==> src/rtl/ps2_pkg.sv <==
`default_nettype none
// +------------------------------------------------------------------------+
// | Package : ps2_pkg                                                      |
// | Brief   : Shared types and constants for the PS/2 receiver and the     |
// |           key-state tracker.                                           |
// | Rev     : 1.0  initial release                                         |
// +------------------------------------------------------------------------+
package ps2_pkg;

   typedef enum logic [1:0] {
      IDLE  = 2'd0,
      RECV  = 2'd1,
      CHECK = 2'd2
   } ps2_state_e;

   localparam logic [7:0]  PS2_EXT        = 8'hE0;
   localparam logic [7:0]  PS2_BRK        = 8'hF0;
   localparam int unsigned PS2_FRAME_BITS = 11;

   // Frame layout after LSB-first shifting: [0]=start, [8:1]=data,
   // [9]=parity, [10]=stop. Data plus parity must carry odd parity.
   function automatic logic ps2_frame_ok(input logic [PS2_FRAME_BITS-1:0] f);
      return (f[0] == 1'b0) && (^f[9:1] == 1'b1) && (f[10] == 1'b1);
   endfunction

endpackage
`default_nettype wire

==> src/rtl/ps2_frame_rx.sv <==
`default_nettype none
// +------------------------------------------------------------------------+
// | Module  : ps2_frame_rx                                                 |
// | Brief   : PS/2 frame receiver: pin synchronisers, sample tick, optional|
// |           clock glitch filter (PS2_GLITCH_FILTER_EN), 11-bit shift     |
// |           register, inactivity timeout and frame-check FSM.            |
// | Rev     : 1.0  initial release                                         |
// +------------------------------------------------------------------------+
module ps2_frame_rx
   import ps2_pkg::*;
#(
   parameter int unsigned CLK_DIV       = 250,
   parameter int unsigned TIMEOUT_TICKS = 4000
) (
   input  logic       clk,
   input  logic       rst,
   input  logic       ps2_clk_i,
   input  logic       ps2_data_i,
   output logic       byte_valid_o,
   output logic [7:0] byte_o,
   output logic       frame_err_o
);

   localparam int unsigned TICK_W = $clog2(CLK_DIV);
   localparam logic [TICK_W-1:0] TICK_LAST = TICK_W'(CLK_DIV - 1);
   localparam int unsigned TO_W = $clog2(TIMEOUT_TICKS + 1);
   localparam logic [TO_W-1:0] TO_LIMIT = TO_W'(TIMEOUT_TICKS);
   localparam int unsigned CNT_W = $clog2(PS2_FRAME_BITS + 1);
   localparam logic [CNT_W-1:0] LAST_BIT = CNT_W'(PS2_FRAME_BITS - 1);

   logic                      clk_meta_q, clk_sync_q;
   logic                      dat_meta_q, dat_sync_q;
   logic [TICK_W-1:0]         tick_cnt_q;
   logic                      filt_q;
   logic                      w_filt_d;
   logic                      w_tick;
   logic                      w_fall;

   ps2_state_e                state_q, state_d;
   logic [PS2_FRAME_BITS-1:0] shift_q, shift_d;
   logic [CNT_W-1:0]          bits_q, bits_d;
   logic [TO_W-1:0]           to_q, to_d;

   assign w_tick = (tick_cnt_q == TICK_LAST);

   // Two-flop synchronisers for both pins; idle-high lines reset to 1.
   always_ff @(posedge clk or posedge rst) begin
      if (rst) begin
         clk_meta_q <= 1'b1;
         clk_sync_q <= 1'b1;
         dat_meta_q <= 1'b1;
         dat_sync_q <= 1'b1;
      end else begin
         clk_meta_q <= ps2_clk_i;
         clk_sync_q <= clk_meta_q;
         dat_meta_q <= ps2_data_i;
         dat_sync_q <= dat_meta_q;
      end
   end

   // Free-running sample-tick divider.
   always_ff @(posedge clk or posedge rst) begin
      if (rst) begin
         tick_cnt_q <= '0;
      end else if (w_tick) begin
         tick_cnt_q <= '0;
      end else begin
         tick_cnt_q <= tick_cnt_q + 1'b1;
      end
   end

`ifdef PS2_GLITCH_FILTER_EN
   // Previous two tick samples of the synchronised clock.
   logic [1:0] hist_q;

   // Keep a short history so the level only moves after 3 agreeing ticks.
   always_ff @(posedge clk or posedge rst) begin
      if (rst) begin
         hist_q <= 2'b11;
      end else if (w_tick) begin
         hist_q <= {hist_q[0], clk_sync_q};
      end
   end

   assign w_filt_d = ((clk_sync_q == hist_q[0]) && (clk_sync_q == hist_q[1]))
                   ? clk_sync_q : filt_q;
`else
   assign w_filt_d = clk_sync_q;
`endif

   // Filtered clock level as seen on the previous tick.
   always_ff @(posedge clk or posedge rst) begin
      if (rst) begin
         filt_q <= 1'b1;
      end else if (w_tick) begin
         filt_q <= w_filt_d;
      end
   end

   assign w_fall = w_tick & filt_q & ~w_filt_d;
   assign byte_o = shift_q[8:1];

   // FSM and datapath registers.
   always_ff @(posedge clk or posedge rst) begin
      if (rst) begin
         state_q <= IDLE;
         shift_q <= '0;
         bits_q  <= '0;
         to_q    <= '0;
      end else begin
         state_q <= state_d;
         shift_q <= shift_d;
         bits_q  <= bits_d;
         to_q    <= to_d;
      end
   end

   // Next-state: collect 11 bits on falling edges, check in the cycle after.
   always_comb begin
      state_d      = state_q;
      shift_d      = shift_q;
      bits_d       = bits_q;
      to_d         = to_q;
      byte_valid_o = 1'b0;
      frame_err_o  = 1'b0;
      case (state_q)
         IDLE: begin
            to_d = '0;
            if (w_fall) begin
               shift_d = {dat_sync_q, shift_q[PS2_FRAME_BITS-1:1]};
               bits_d  = CNT_W'(1);
               state_d = RECV;
            end
         end
         RECV: begin
            if (w_fall) begin
               shift_d = {dat_sync_q, shift_q[PS2_FRAME_BITS-1:1]};
               to_d    = '0;
               if (bits_q == LAST_BIT) begin
                  state_d = CHECK;
               end else begin
                  bits_d = bits_q + 1'b1;
               end
            end else if (to_q == TO_LIMIT) begin
               frame_err_o = 1'b1;
               state_d     = IDLE;
            end else if (w_tick) begin
               to_d = to_q + 1'b1;
            end
         end
         CHECK: begin
            state_d = IDLE;
            if (ps2_frame_ok(shift_q)) begin
               byte_valid_o = 1'b1;
            end else begin
               frame_err_o = 1'b1;
            end
         end
         default: begin
            state_d = IDLE;
         end
      endcase
   end

endmodule
`default_nettype wire

==> src/rtl/ps2_key_tracker.sv <==
`default_nettype none
// +------------------------------------------------------------------------+
// | Module  : ps2_key_tracker                                              |
// | Brief   : PS/2 keyboard receiver with E0/F0 prefix handling and a      |
// |           held/released table for NUM_KEYS programmable keys.          |
// |           Optional ps2_clk glitch filter: PS2_GLITCH_FILTER_EN.        |
// | Rev     : 1.0  initial release                                         |
// +------------------------------------------------------------------------+
module ps2_key_tracker
   import ps2_pkg::*;
#(
   parameter int unsigned CLK_DIV       = 250,
   parameter int unsigned TIMEOUT_TICKS = 4000,
   parameter int unsigned NUM_KEYS      = 4,
   parameter logic [NUM_KEYS*8-1:0] KEY_CODES = {8'h1D, 8'h1B, 8'h1C, 8'h23},
   parameter logic [NUM_KEYS-1:0]   KEY_EXT   = '0
) (
   input  logic                clk,
   input  logic                rst,
   input  logic                ps2_clk,
   input  logic                ps2_data,
   output logic                code_valid,
   output logic [7:0]          code,
   output logic                code_ext,
   output logic                code_brk,
   output logic [NUM_KEYS-1:0] key_held,
   output logic [NUM_KEYS-1:0] key_press,
   output logic                frame_err
);

   logic                w_byte_valid;
   logic [7:0]          w_byte;
   logic                w_frame_err;
   logic                w_code_hit;
   logic [NUM_KEYS-1:0] w_match;
   logic [NUM_KEYS-1:0] w_held_d;
   logic [NUM_KEYS-1:0] w_press_d;

   logic                ext_q, ext_d;
   logic                brk_q, brk_d;
   logic                code_valid_q;
   logic [7:0]          code_q;
   logic                code_ext_q;
   logic                code_brk_q;
   logic [NUM_KEYS-1:0] key_held_q;
   logic [NUM_KEYS-1:0] key_press_q;
   logic                frame_err_q;

   ps2_frame_rx #(
      .CLK_DIV       (CLK_DIV),
      .TIMEOUT_TICKS (TIMEOUT_TICKS)
   ) u_rx (
      .clk          (clk),
      .rst          (rst),
      .ps2_clk_i    (ps2_clk),
      .ps2_data_i   (ps2_data),
      .byte_valid_o (w_byte_valid),
      .byte_o       (w_byte),
      .frame_err_o  (w_frame_err)
   );

   // A good byte that is not a prefix completes a scan code.
   assign w_code_hit = w_byte_valid && (w_byte != PS2_EXT) && (w_byte != PS2_BRK);

   for (genvar i = 0; i < NUM_KEYS; i++) begin : g_key
      assign w_match[i]   = (w_byte == KEY_CODES[8*i +: 8]) && (ext_q == KEY_EXT[i]);
      assign w_held_d[i]  = (w_code_hit && w_match[i]) ? ~brk_q : key_held_q[i];
      assign w_press_d[i] = w_code_hit && w_match[i] && !brk_q && !key_held_q[i];
   end

   // Prefix flags: set by E0/F0, cleared by a completed code or a bad frame.
   always_comb begin
      ext_d = ext_q;
      brk_d = brk_q;
      if (w_frame_err) begin
         ext_d = 1'b0;
         brk_d = 1'b0;
      end else if (w_byte_valid) begin
         if (w_byte == PS2_EXT) begin
            ext_d = 1'b1;
         end else if (w_byte == PS2_BRK) begin
            brk_d = 1'b1;
         end else begin
            ext_d = 1'b0;
            brk_d = 1'b0;
         end
      end
   end

   // Output, code and key-table registers.
   always_ff @(posedge clk or posedge rst) begin
      if (rst) begin
         ext_q        <= 1'b0;
         brk_q        <= 1'b0;
         code_valid_q <= 1'b0;
         code_q       <= '0;
         code_ext_q   <= 1'b0;
         code_brk_q   <= 1'b0;
         key_held_q   <= '0;
         key_press_q  <= '0;
         frame_err_q  <= 1'b0;
      end else begin
         ext_q        <= ext_d;
         brk_q        <= brk_d;
         code_valid_q <= w_code_hit;
         if (w_code_hit) begin
            code_q     <= w_byte;
            code_ext_q <= ext_q;
            code_brk_q <= brk_q;
         end
         key_held_q   <= w_held_d;
         key_press_q  <= w_press_d;
         frame_err_q  <= w_frame_err;
      end
   end

   assign code_valid = code_valid_q;
   assign code       = code_q;
   assign code_ext   = code_ext_q;
   assign code_brk   = code_brk_q;
   assign key_held   = key_held_q;
   assign key_press  = key_press_q;
   assign frame_err  = frame_err_q;

endmodule
`default_nettype wire

==> config.mk <==
export PLATFORM = ihp-sg13g2
export DESIGN_NAME = ps2_key_tracker
export DESIGN_NICKNAME = d
export VERILOG_FILES = /design/src/rtl/ps2_pkg.sv /design/src/rtl/ps2_frame_rx.sv /design/src/rtl/ps2_key_tracker.sv
export SDC_FILE = /design/constraint.sdc
export NUM_CORES = 1
export LEC_CHECK = 0
export BUFFER_PORTS_ARGS = -buffer_cell sg13g2_buf_2
export CAP_MARGIN = 20
export CORE_ASPECT_RATIO = 1.1
export CORE_MARGIN = 20
export CORE_UTILIZATION = 45
export DETAILED_ROUTE_END_ITERATION = 8
export PLACE_DENSITY = 0.73
export SYNTH_ARGS = -nofsm -noshare
export SYNTH_HDL_FRONTEND = slang
export SYNTH_SLANG_ARGS = --single-unit
==> constraint.sdc <==
create_clock -name clk -period 1.71 [get_ports clk]
set_input_delay 0.342 -clock clk [delete_from_list [all_inputs] [get_ports clk]]
set_output_delay 0.342 -clock clk [all_outputs]
set_load 0.03 [all_outputs]
==> results of run 1 <==
how the worst max path moves through the flow:
| stage | depth (start not counted) | slack (ns) | from | end |
|---|---|---|---|---|
| final | 6 | 0.18 | u_rx.shift_q[2]$_DFFE_PP0P_ | key_press[1]$_DFF_PP0_ |
| after global routing | 6 | 0.07 | u_rx.shift_q[2]$_DFFE_PP0P_ | key_press[1]$_DFF_PP0_ |
| after CTS | 6 | 0.17 | u_rx.shift_q[2]$_DFFE_PP0P_ | key_press[1]$_DFF_PP0_ |
| after detailed placement | 6 | 0.18 | u_rx.shift_q[2]$_DFFE_PP0P_ | key_press[1]$_DFF_PP0_ |
| after global placement | 6 | 0.27 | u_rx.tick_cnt_q[2]$_DFF_PP0_ | u_rx.to_q[11]$_DFFE_PP0P_ |
| after floorplan | 1 | 0.04 | rst | brk_q$_DFFE_PP0P_ |
cell usage after synthesis, types with 2 or more instances:
library cell  count  share of area, %
a21o_1            3              0.67
a21oi_1          21               3.3
a22oi_1           3              0.57
and2_1            3              0.48
and4_1            2              0.51
buf_2             3              0.48
buf_4             3              0.76
buf_8             3               1.2
dfrbpq_1         64                55
inv_1            21               2.0
mux2_1           37                12
nand2_1          17               2.2
nand2b_1         12               1.9
nand3_1           7               1.1
nand3b_1          2              0.44
nand4_1          11               2.1
nor2_1           14               1.8
nor2b_1           6              0.95
nor3_1            8               1.3
nor3_2            3              0.86
nor4_1           13               2.5
o21ai_1          13               2.1
or2_1             3              0.48
or3_1             4              0.89
xnor2_1          11               2.8
xor2_1            3              0.76
logic make-up after synthesis:
group           synth area share, %
buf+inv                        4.48
compound gates                 6.89
simple gates                   18.4
xor+xnor                       3.56
flops                          54.9
mux                            11.8
layout make-up:
type,count,area [µm²],area share [%]
inverter,21,114,1.79
clock buffer,17,392,6.15
timing repair buffer,49,414,6.49
multi-input combinational,201,2320,36.4
sequential,64,3140,49.2
per-stage QoR:
| stage | instance area (µm²) | power, µW | util [%] |
|---|---|---|---|
| after floorplan | 5710 | 2050 | - |
| after global placement | 5980 | 2060 | 49.3 |
| after detailed placement | 5980 | 2070 | 49.3 |
| after CTS | 6380 | 3170 | 52.5 |
| after global routing | 6380 | 3220 | 52.5 |
| final | 6380 | 3140 | 52.5 |
where the power goes:
part / internal, µW / switching (µW) / total (µW)
Combinational: 7.08 / 21.4 / 28.5
Sequential: 2020 / 0.623 / 2020
Clock: 702 / 391 / 1090
Total: 2730 / 413 / 3140
registers in the layout, summed over array words and instances (netlist names), 2 cells and up:
signal,cells
u_rx.to_q,12
u_rx.shift_q,11
code,8
u_rx.tick_cnt_q,8
key_held,4
key_press,4
u_rx.bits_q,4
u_rx.state_q,2
per-layer routing:
| layer | part of all wire [%] | routed length [µm] |
|---|---|---|
| Metal4 | 1.4 | 112 |
| Metal2 | 53 | 4400 |
| Metal5 | 0 | 0 |
| Metal3 | 45 | 3720 |
worst max-delay path: cells and delay by family (launching register included):
| kind | cells | cell delay (ns) |
|---|---|---|
| buffers and inverters | 1 | 0.15 |
| and+or+nand+nor | 2 | 0.30 |
| xor gates and xnor gates | 2 | 0.40 |
| muxes | 1 | 0.26 |
| DFF | 1 | 0.26 |
==> flow_summary.json, run 1 <==
{
  "cts_hold_buf": 0,
  "ys_seq_elements": 64,
  "via_count": 2219,
  "post_route_cells_drive_above_1_share_pct": 14.2,
  "tightest_slew_ns": 0.280,
  "final_cell_mix": "dfrbpq_1, mux2_1, buf_2",
  "final_nets": 358,
  "r2r_start": "u_rx.shift_q[2]$_DFFE_PP0P_",
  "slew_viol_final": 0,
  "post-dp-hpwl_um": 6160,
  "cts_tree": "built",
  "drt_iter0_markers": 104,
  "cts_made_buffers": 17,
  "gr-usage-metal3_pct": 8.14,
  "slew_headroom_pct": 88.8,
  "ys_types": 31,
  "io_buffers": 23,
  "clock_skew_ns": 0.00393,
  "cts_resized": 0,
  "reg2reg_to": "key_press[1]$_DFF_PP0_",
  "critical-path-max-stage-delay_ns": 0.26,
  "antenna_found_initial": 0,
  "track_usage_pct": 5.14,
  "crit_slowest_cell": "dfrbpq_1",
  "holdPathStages": 2,
  "ir_drop_mv": 4.53,
  "grt.metal2_usage_pct": 13.1,
  "ant_nets": 0,
  "maxCapViolCount": 0,
  "drc": 0,
  "tns_ns": 0,
  "worstPathRequired_ns": 1.89,
  "synthCells": 295,
  "cts_buffer_depth": 2,
  "globalRouteOverflowTotal": 0,
  "period_needed_ns": 1.53,
  "start_kind": "register",
  "crit_fanout": 8,
  "rr_worst_depth": 6,
  "critPathCaptureType": "register",
  "routedWlPerCell_um": 23.4,
  "path_cells": "xnor2_1 > xnor2_1 > nand4_1 > mux2_1 > buf_4 > nor4_1",
  "crit_top_cell": "xnor2_1",
  "total_leakage_power_uw": 0.396,
  "ios": 24,
  "start_util_pct": 47.1,
  "stdcell_count": 352,
  "drv_fanout": 1,
  "post_cts.repair.setup_buffers": 0,
  "hold_viol": 0,
  "use_metal4_pct": 0,
  "dpl.cell_count": 335,
  "setup_viol": 0,
  "r2r_setup_slack_ns": 0.18,
  "min_period_over_period_pct": 89.5,
  "clock_sinks": 64,
  "drtPass1Iterations": 4,
  "post_drt_via_cell_ratio": 6.30,
  "place_ws_ns": 0.183,
  "worstPathArrival_ns": 1.70,
  "holdWs_ns": 0.121,
  "tap_cells": 0,
  "ys_seq_area_share_pct": 54.9,
  "core_mm2": 0.0121,
  "critPathKind": "register to register",
  "n_antenna_cell": 0,
  "grt_busiest_layer": "Metal2",
  "clk_latency_ns": 0.33,
  "status": "complete, but fails checks",
  "syn_nets": 299,
  "min_to": "u_rx.dat_meta_q$_DFF_PP1_",
  "dieArea_mm2": 0.0233,
  "wl_um": 8230,
  "hold_class": "input port to register",
  "ys.flop_type": "dfrbpq_1",
  "hold_start": "ps2_data",
  "powerDensity_mw_per_mm2": 492,
  "mostFrequentLayoutCell": "dfrbpq_1",
  "cts.clk_slew.worst_paths_ns": 0.03,
  "grt_pass1_vias": 2273,
  "die_w_um": 147,
  "fin_ws_ns": 0.180,
  "rsz0062_at_grt": "no",
  "synth_area_mm2": 0.00571,
  "syn_avg_cell_area_um2": 19.4,
  "ctsHtreeMaxLevel": 4,
  "fill_cells": 660,
  "area_growth_pct": 11.6,
  "grt_max_degree": 17,
  "routabilityCongestion": 0.480,
  "num_rows": 30,
  "grt_pass1_wl_um": 13500,
  "yosysWarnings": 1,
  "violations": "max-fanout violations",
  "cts-root-buf": "buf_4",
  "clock.fmax_ghz": 0.654,
  "dieHeight_um": 158
}
Power figures use the tool's default switching activity.
==> run 2, diff against run 1 <==
CORE_UTILIZATION = 35   (was 45)
PLACE_DENSITY = 0.6   (was 0.73)
RECOVER_POWER = 50   (was not set)
==> flow_summary.json, run 2 (synthesis results as in run 1) <==
{
  "power.internal_uw": 2730,
  "cts_hold_buf": 0,
  "grt_max_degree": 17,
  "drv_fanout": 1,
  "holdWs_ns": 0.115,
  "path_delay_family": "simple AND/OR/NAND/NOR gates",
  "reg2reg_to": "u_rx.to_q[7]$_DFFE_PP0P_",
  "routedWlPerCell_um": 24.2,
  "antenna_found_initial": 0,
  "cts_resized": 0,
  "post_cts.repair.setup_buffers": 0,
  "min_period_over_period_pct": 90.8,
  "ir_drop_mv": 4.78,
  "fill_cells": 966,
  "critPathBufInv": 1,
  "cts_buffer_depth": 2,
  "cts_tree": "built",
  "post_drt_via_cell_ratio": 6.35,
  "total_leakage_power_uw": 0.605,
  "path_cells": "nand4_1 > or3_1 > a21o_1 > buf_2 > nor4_1 > mux2_1",
  "worstPathRequired_ns": 1.93,
  "tap_cells": 0,
  "clock.fmax_ghz": 0.644,
  "drtPass1Iterations": 6,
  "seqPwrFrac_pct": 64.0,
  "drc": 0,
  "cts.clk_slew.worst_paths_ns": 0.03,
  "tightest_slew_ns": 0.302,
  "crit_fanout": 8,
  "setup_viol": 0,
  "hold_viol": 0,
  "post_route_cells_drive_above_1_share_pct": 13.0,
  "ios": 24,
  "grt_pass1_vias": 2300,
  "clk_latency_ns": 0.33,
  "cts_made_buffers": 17,
  "core_mm2": 0.0156,
  "drt_iter0_markers": 64,
  "grt_pass1_wl_um": 14200,
  "die_w_um": 162,
  "start_kind": "register",
  "status": "complete, but fails checks",
  "period_needed_ns": 1.55,
  "violations": "max-fanout violations",
  "critPathKind": "register to register",
  "track_usage_pct": 4.42,
  "start_util_pct": 36.6,
  "clock_skew_ns": 0.00476,
  "p_sw_share_pct": 13.4,
  "top_register": "u_rx.to_q",
  "n_antenna_cell": 0,
  "r2r_setup_slack_ns": 0.16,
  "hold_class": "input port to register",
  "ant_nets": 0,
  "cts-root-buf": "buf_4",
  "rsz0062_at_grt": "no",
  "wl_um": 8600,
  "powerDensity_mw_per_mm2": 494,
  "post-dp-hpwl_um": 6290,
  "area_growth_pct": 11.7,
  "worstPathArrival_ns": 1.77,
  "final_cell_mix": "dfrbpq_1, mux2_1, buf_1",
  "tns_ns": 0,
  "slew_headroom_pct": 87.9,
  "io_buffers": 23,
  "min_to": "u_rx.clk_meta_q$_DFF_PP1_",
  "clockPowerShare_pct": 35.1,
  "rr_worst_depth": 6,
  "holdPathStages": 2,
  "dieHeight_um": 174,
  "largest_reg_flops": 12,
  "critPathCaptureType": "register",
  "hold_start": "ps2_clk",
  "crit_slowest_cell": "nand4_1",
  "slew_viol_final": 0,
  "comb_power_share_pct": 0.9,
  "routabilityCongestion": 0.470,
  "dieArea_mm2": 0.0282,
  "maxCapViolCount": 0,
  "via_count": 2256,
  "critical-path-max-stage-delay_ns": 0.26,
  "clock_sinks": 64,
  "globalRouteOverflowTotal": 0,
  "r2r_start": "u_rx.tick_cnt_q[4]$_DFF_PP0_",
  "ctsHtreeMaxLevel": 4,
  "num_rows": 34,
  "mostFrequentLayoutCell": "dfrbpq_1",
  "top_regs": "u_rx.to_q x12, u_rx.shift_q x11",
  "switching_power_uw": 423,
  "final_nets": 361
}
run 2: cell count changes in the layout (fill, tap and decap cells not counted), sizes merged:
cell	before	now
buf	66	69
run 2: final cells by class:
cell class | instances | area [µm²] | share of cell area, %
sequential | 64 | 3140 | 49.1
multi-input combinational | 201 | 2320 | 36.4
timing repair buffer | 52 | 417 | 6.54
clock buffer | 17 | 392 | 6.14
inverter | 21 | 114 | 1.79
run 2: stage by stage:
step	util, %	setup slack (ns)	power, µW	area, µm²	std cells
floorplan	-	0.0392	2050	5710	295
global placement	38.5	0.210	2070	6010	338
detailed placement	38.5	0.150	2070	6010	338
CTS	41.0	0.140	3180	6400	355
global route	40.9	0.0284	3250	6380	355
finish	40.9	0.157	3150	6380	355
run 2: layer usage:
layer	wire [µm]	GRT usage, %	vias to the layer above
Metal1	-	-	1217
Metal3	3920	7.04	22
Metal4	59	0	0
Metal2	4620	11.1	1017
Metal5	0	0	-
run 2: power by group through the flow:
stage | registers, µW | logic, µW | clock network (µW)
2_1_floorplan | 2040 | 15.3 | 0
3_3_place_gp | 2040 | 31.4 | 0
3_5_place_dp | 2040 | 31.7 | 0
4_1_cts | 2020 | 31.9 | 1130
5_1_grt | 2020 | 32.1 | 1200
6_report | 2020 | 28.5 | 1100
run 2: worst max-delay path by stage:
stage                                 start                   endpoint  slack (ns)  cells after the start
2_1_floorplan                           rst          brk_q$_DFFE_PP0P_        0.04                      1
3_3_place_gp   u_rx.tick_cnt_q[5]$_DFF_PP0_  u_rx.to_q[10]$_DFFE_PP0P_        0.21                      6
3_5_place_dp   u_rx.tick_cnt_q[4]$_DFF_PP0_  u_rx.to_q[10]$_DFFE_PP0P_        0.15                      6
4_1_cts        u_rx.tick_cnt_q[4]$_DFF_PP0_   u_rx.to_q[7]$_DFFE_PP0P_        0.14                      6
5_1_grt        u_rx.tick_cnt_q[4]$_DFF_PP0_  u_rx.to_q[10]$_DFFE_PP0P_        0.03                      6
6_report       u_rx.tick_cnt_q[4]$_DFF_PP0_   u_rx.to_q[7]$_DFFE_PP0P_        0.16                      6
==> run 3, diff against run 2 <==
SYNTH_HIERARCHICAL = 1   (was not set)
==> flow_summary.json, run 3 <==
{
  "final_cell_mix": "dfrbpq_1, buf_1, inv_1, nand2_1, buf_2",
  "crit_fanout": 3,
  "tns_ns": 0,
  "r2r_setup_slack_ns": 0.19,
  "cts_made_buffers": 17,
  "top_register": "u_rx/to_q",
  "cts_hold_buf": 0,
  "ys_seq_elements": 64,
  "routedWlPerCell_um": 24.5,
  "post_route_cells_drive_above_1_share_pct": 16.2,
  "rr_worst_depth": 9,
  "status": "complete, but fails checks",
  "total_leakage_power_uw": 0.606,
  "synthCells": 303,
  "slew_viol_final": 0,
  "drt_iter0_markers": 129,
  "num_rows": 34,
  "ant_nets": 0,
  "grt_pass1_wl_um": 14100,
  "powerDensity_mw_per_mm2": 503,
  "holdPathStages": 2,
  "period_needed_ns": 1.52,
  "drv_fanout": 1,
  "hold_start": "ps2_clk",
  "ir_drop_mv": 14.5,
  "min_to": "u_rx/clk_meta_q$_DFF_PP1_",
  "globalRouteOverflowTotal": 0,
  "rsz0062_at_grt": "no",
  "top_regs": "u_rx/to_q x12, u_rx/shift_q x11",
  "post_drt_via_cell_ratio": 6.33,
  "post-dp-hpwl_um": 6230,
  "synth_area_mm2": 0.00562,
  "grt_max_degree": 17,
  "ys.flop_type": "dfrbpq_1",
  "syn_avg_cell_area_um2": 18.6,
  "antenna_found_initial": 0,
  "tightest_slew_ns": 0.316,
  "maxCapViolCount": 0,
  "dieHeight_um": 173,
  "ys_seq_area_share_pct": 55.7,
  "fin_ws_ns": 0.187,
  "tap_cells": 0,
  "via_count": 2223,
  "start_kind": "register",
  "syn_nets": 307,
  "clock_sinks": 64,
  "start_util_pct": 36.3,
  "n_antenna_cell": 0,
  "wl_um": 8580,
  "r2r_start": "u_rx/shift_q[9]$_DFFE_PP0P_",
  "drc": 0,
  "critPathKind": "register to register",
  "worstPathRequired_ns": 1.92,
  "hold_viol": 0,
  "worstPathArrival_ns": 1.74,
  "dieArea_mm2": 0.0278,
  "cts_tree": "built",
  "yosysMostFrequentCell": "dfrbpq_1",
  "synth_area_leaders": "dfrbpq_1, mux2_1, o21ai_1",
  "ys_types": 38,
  "final_util_pct": 40.5,
  "core_mm2": 0.0155,
  "min_period_over_period_pct": 89.1,
  "finalPower_uw": 3150,
  "hold_class": "input port to register",
  "violations": "max-fanout violations",
  "setup_viol": 0,
  "grt_pass1_vias": 2318,
  "critPathCaptureType": "register",
  "place_ws_ns": 0.200,
  "routabilityCongestion": 0.477,
  "synth_common_cells": "dfrbpq_1, inv_1, nand2_1, mux2_1, o21ai_1",
  "drtPass1Iterations": 4,
  "synth_top_area_share_pct": 55.7,
  "ios": 24,
  "clock_skew_ns": 0.00438,
  "cts.clk_slew.worst_paths_ns": 0.03,
  "yosysWarnings": 4,
  "cts_resized": 0,
  "fill_cells": 959,
  "ctsHtreeMaxLevel": 4,
  "clk_latency_ns": 0.33,
  "mostFrequentLayoutCell": "dfrbpq_1",
  "track_usage_pct": 4.44,
  "io_buffers": 23,
  "cts-root-buf": "buf_4",
  "slew_headroom_pct": 87.4,
  "post_cts.repair.setup_buffers": 0,
  "largest_reg_flops": 12,
  "final_nets": 357,
  "area_growth_pct": 11.4,
  "clock.fmax_ghz": 0.657,
  "synth_area_leader_cell": "dfrbpq_1",
  "holdWs_ns": 0.119,
  "cts_buffer_depth": 2,
  "reg2reg_to": "key_held[0]$_DFFE_PP0P_",
  "die_w_um": 161
}
run 3: worst max-delay path, cell delays in order (launching register included):
cell	delay [ns]
dfrbpq_1	0.20
xnor2_1	0.11
xnor2_1	0.12
xnor2_1	0.11
xnor2_1	0.12
and3_1	0.16
nor2b_1	0.13
nand3b_1	0.15
nor4_2	0.13
mux2_1	0.18
run 3: worst max path at each step:
stage	from	to	slack (ns)	cells past startpoint
5_1_grt	u_rx/shift_q[2]$_DFFE_PP0P_	key_held[0]$_DFFE_PP0P_	0.07	8
2_1_floorplan	u_rx/shift_q[8]$_DFFE_PP0P_	key_held[0]$_DFFE_PP0P_	0.19	9
3_5_place_dp	u_rx/shift_q[9]$_DFFE_PP0P_	key_held[0]$_DFFE_PP0P_	0.20	9
3_3_place_gp	u_rx/shift_q[9]$_DFFE_PP0P_	key_held[1]$_DFFE_PP0P_	0.23	9
6_report	u_rx/shift_q[9]$_DFFE_PP0P_	key_held[0]$_DFFE_PP0P_	0.19	9
4_1_cts	u_rx/shift_q[9]$_DFFE_PP0P_	key_held[2]$_DFFE_PP0P_	0.19	9
run 3: report_power, final:
| part | internal, µW | total, µW | switching, µW |
|---|---|---|---|
| Clock | 703 | 1110 | 406 |
| Combinational | 5.71 | 26.2 | 20.4 |
| Sequential | 2020 | 2020 | 0.802 |
| Total | 2720 | 3150 | 428 |
run 3: metal layers:
metal	wire length, µm	GRT usage (%)	part of all wire, %
Metal4	125	0	1.5
Metal2	4620	11.1	54
Metal5	0	0	0
Metal3	3840	7.11	45
run 3: cell families (layout without fill, tap and decap cells):
group	after synthesis	after routing	synth area share (%)
simple gates	119	119	21.2
mux	23	23	7.52
flops	64	64	55.7
xor+xnor	13	13	3.35
compound gates	42	42	7.23
buf+inv	42	90	5.00
run 3: metrics by stage:
step           std cells  instance area, µm²
2_1_floorplan        303                5620
3_3_place_gp         334                5880
3_5_place_dp         334                5880
4_1_cts              351                6280
5_1_grt              351                6270
6_report             351                6270
run 3: final cells by class:
cell class	count	area (µm²)	share of cell area [%]
inverters	23	132	2.11
multi-input cells	197	2210	35.2
flip-flops and latches	64	3140	50.0
repair buffers	50	401	6.40
clock buffers	17	392	6.25
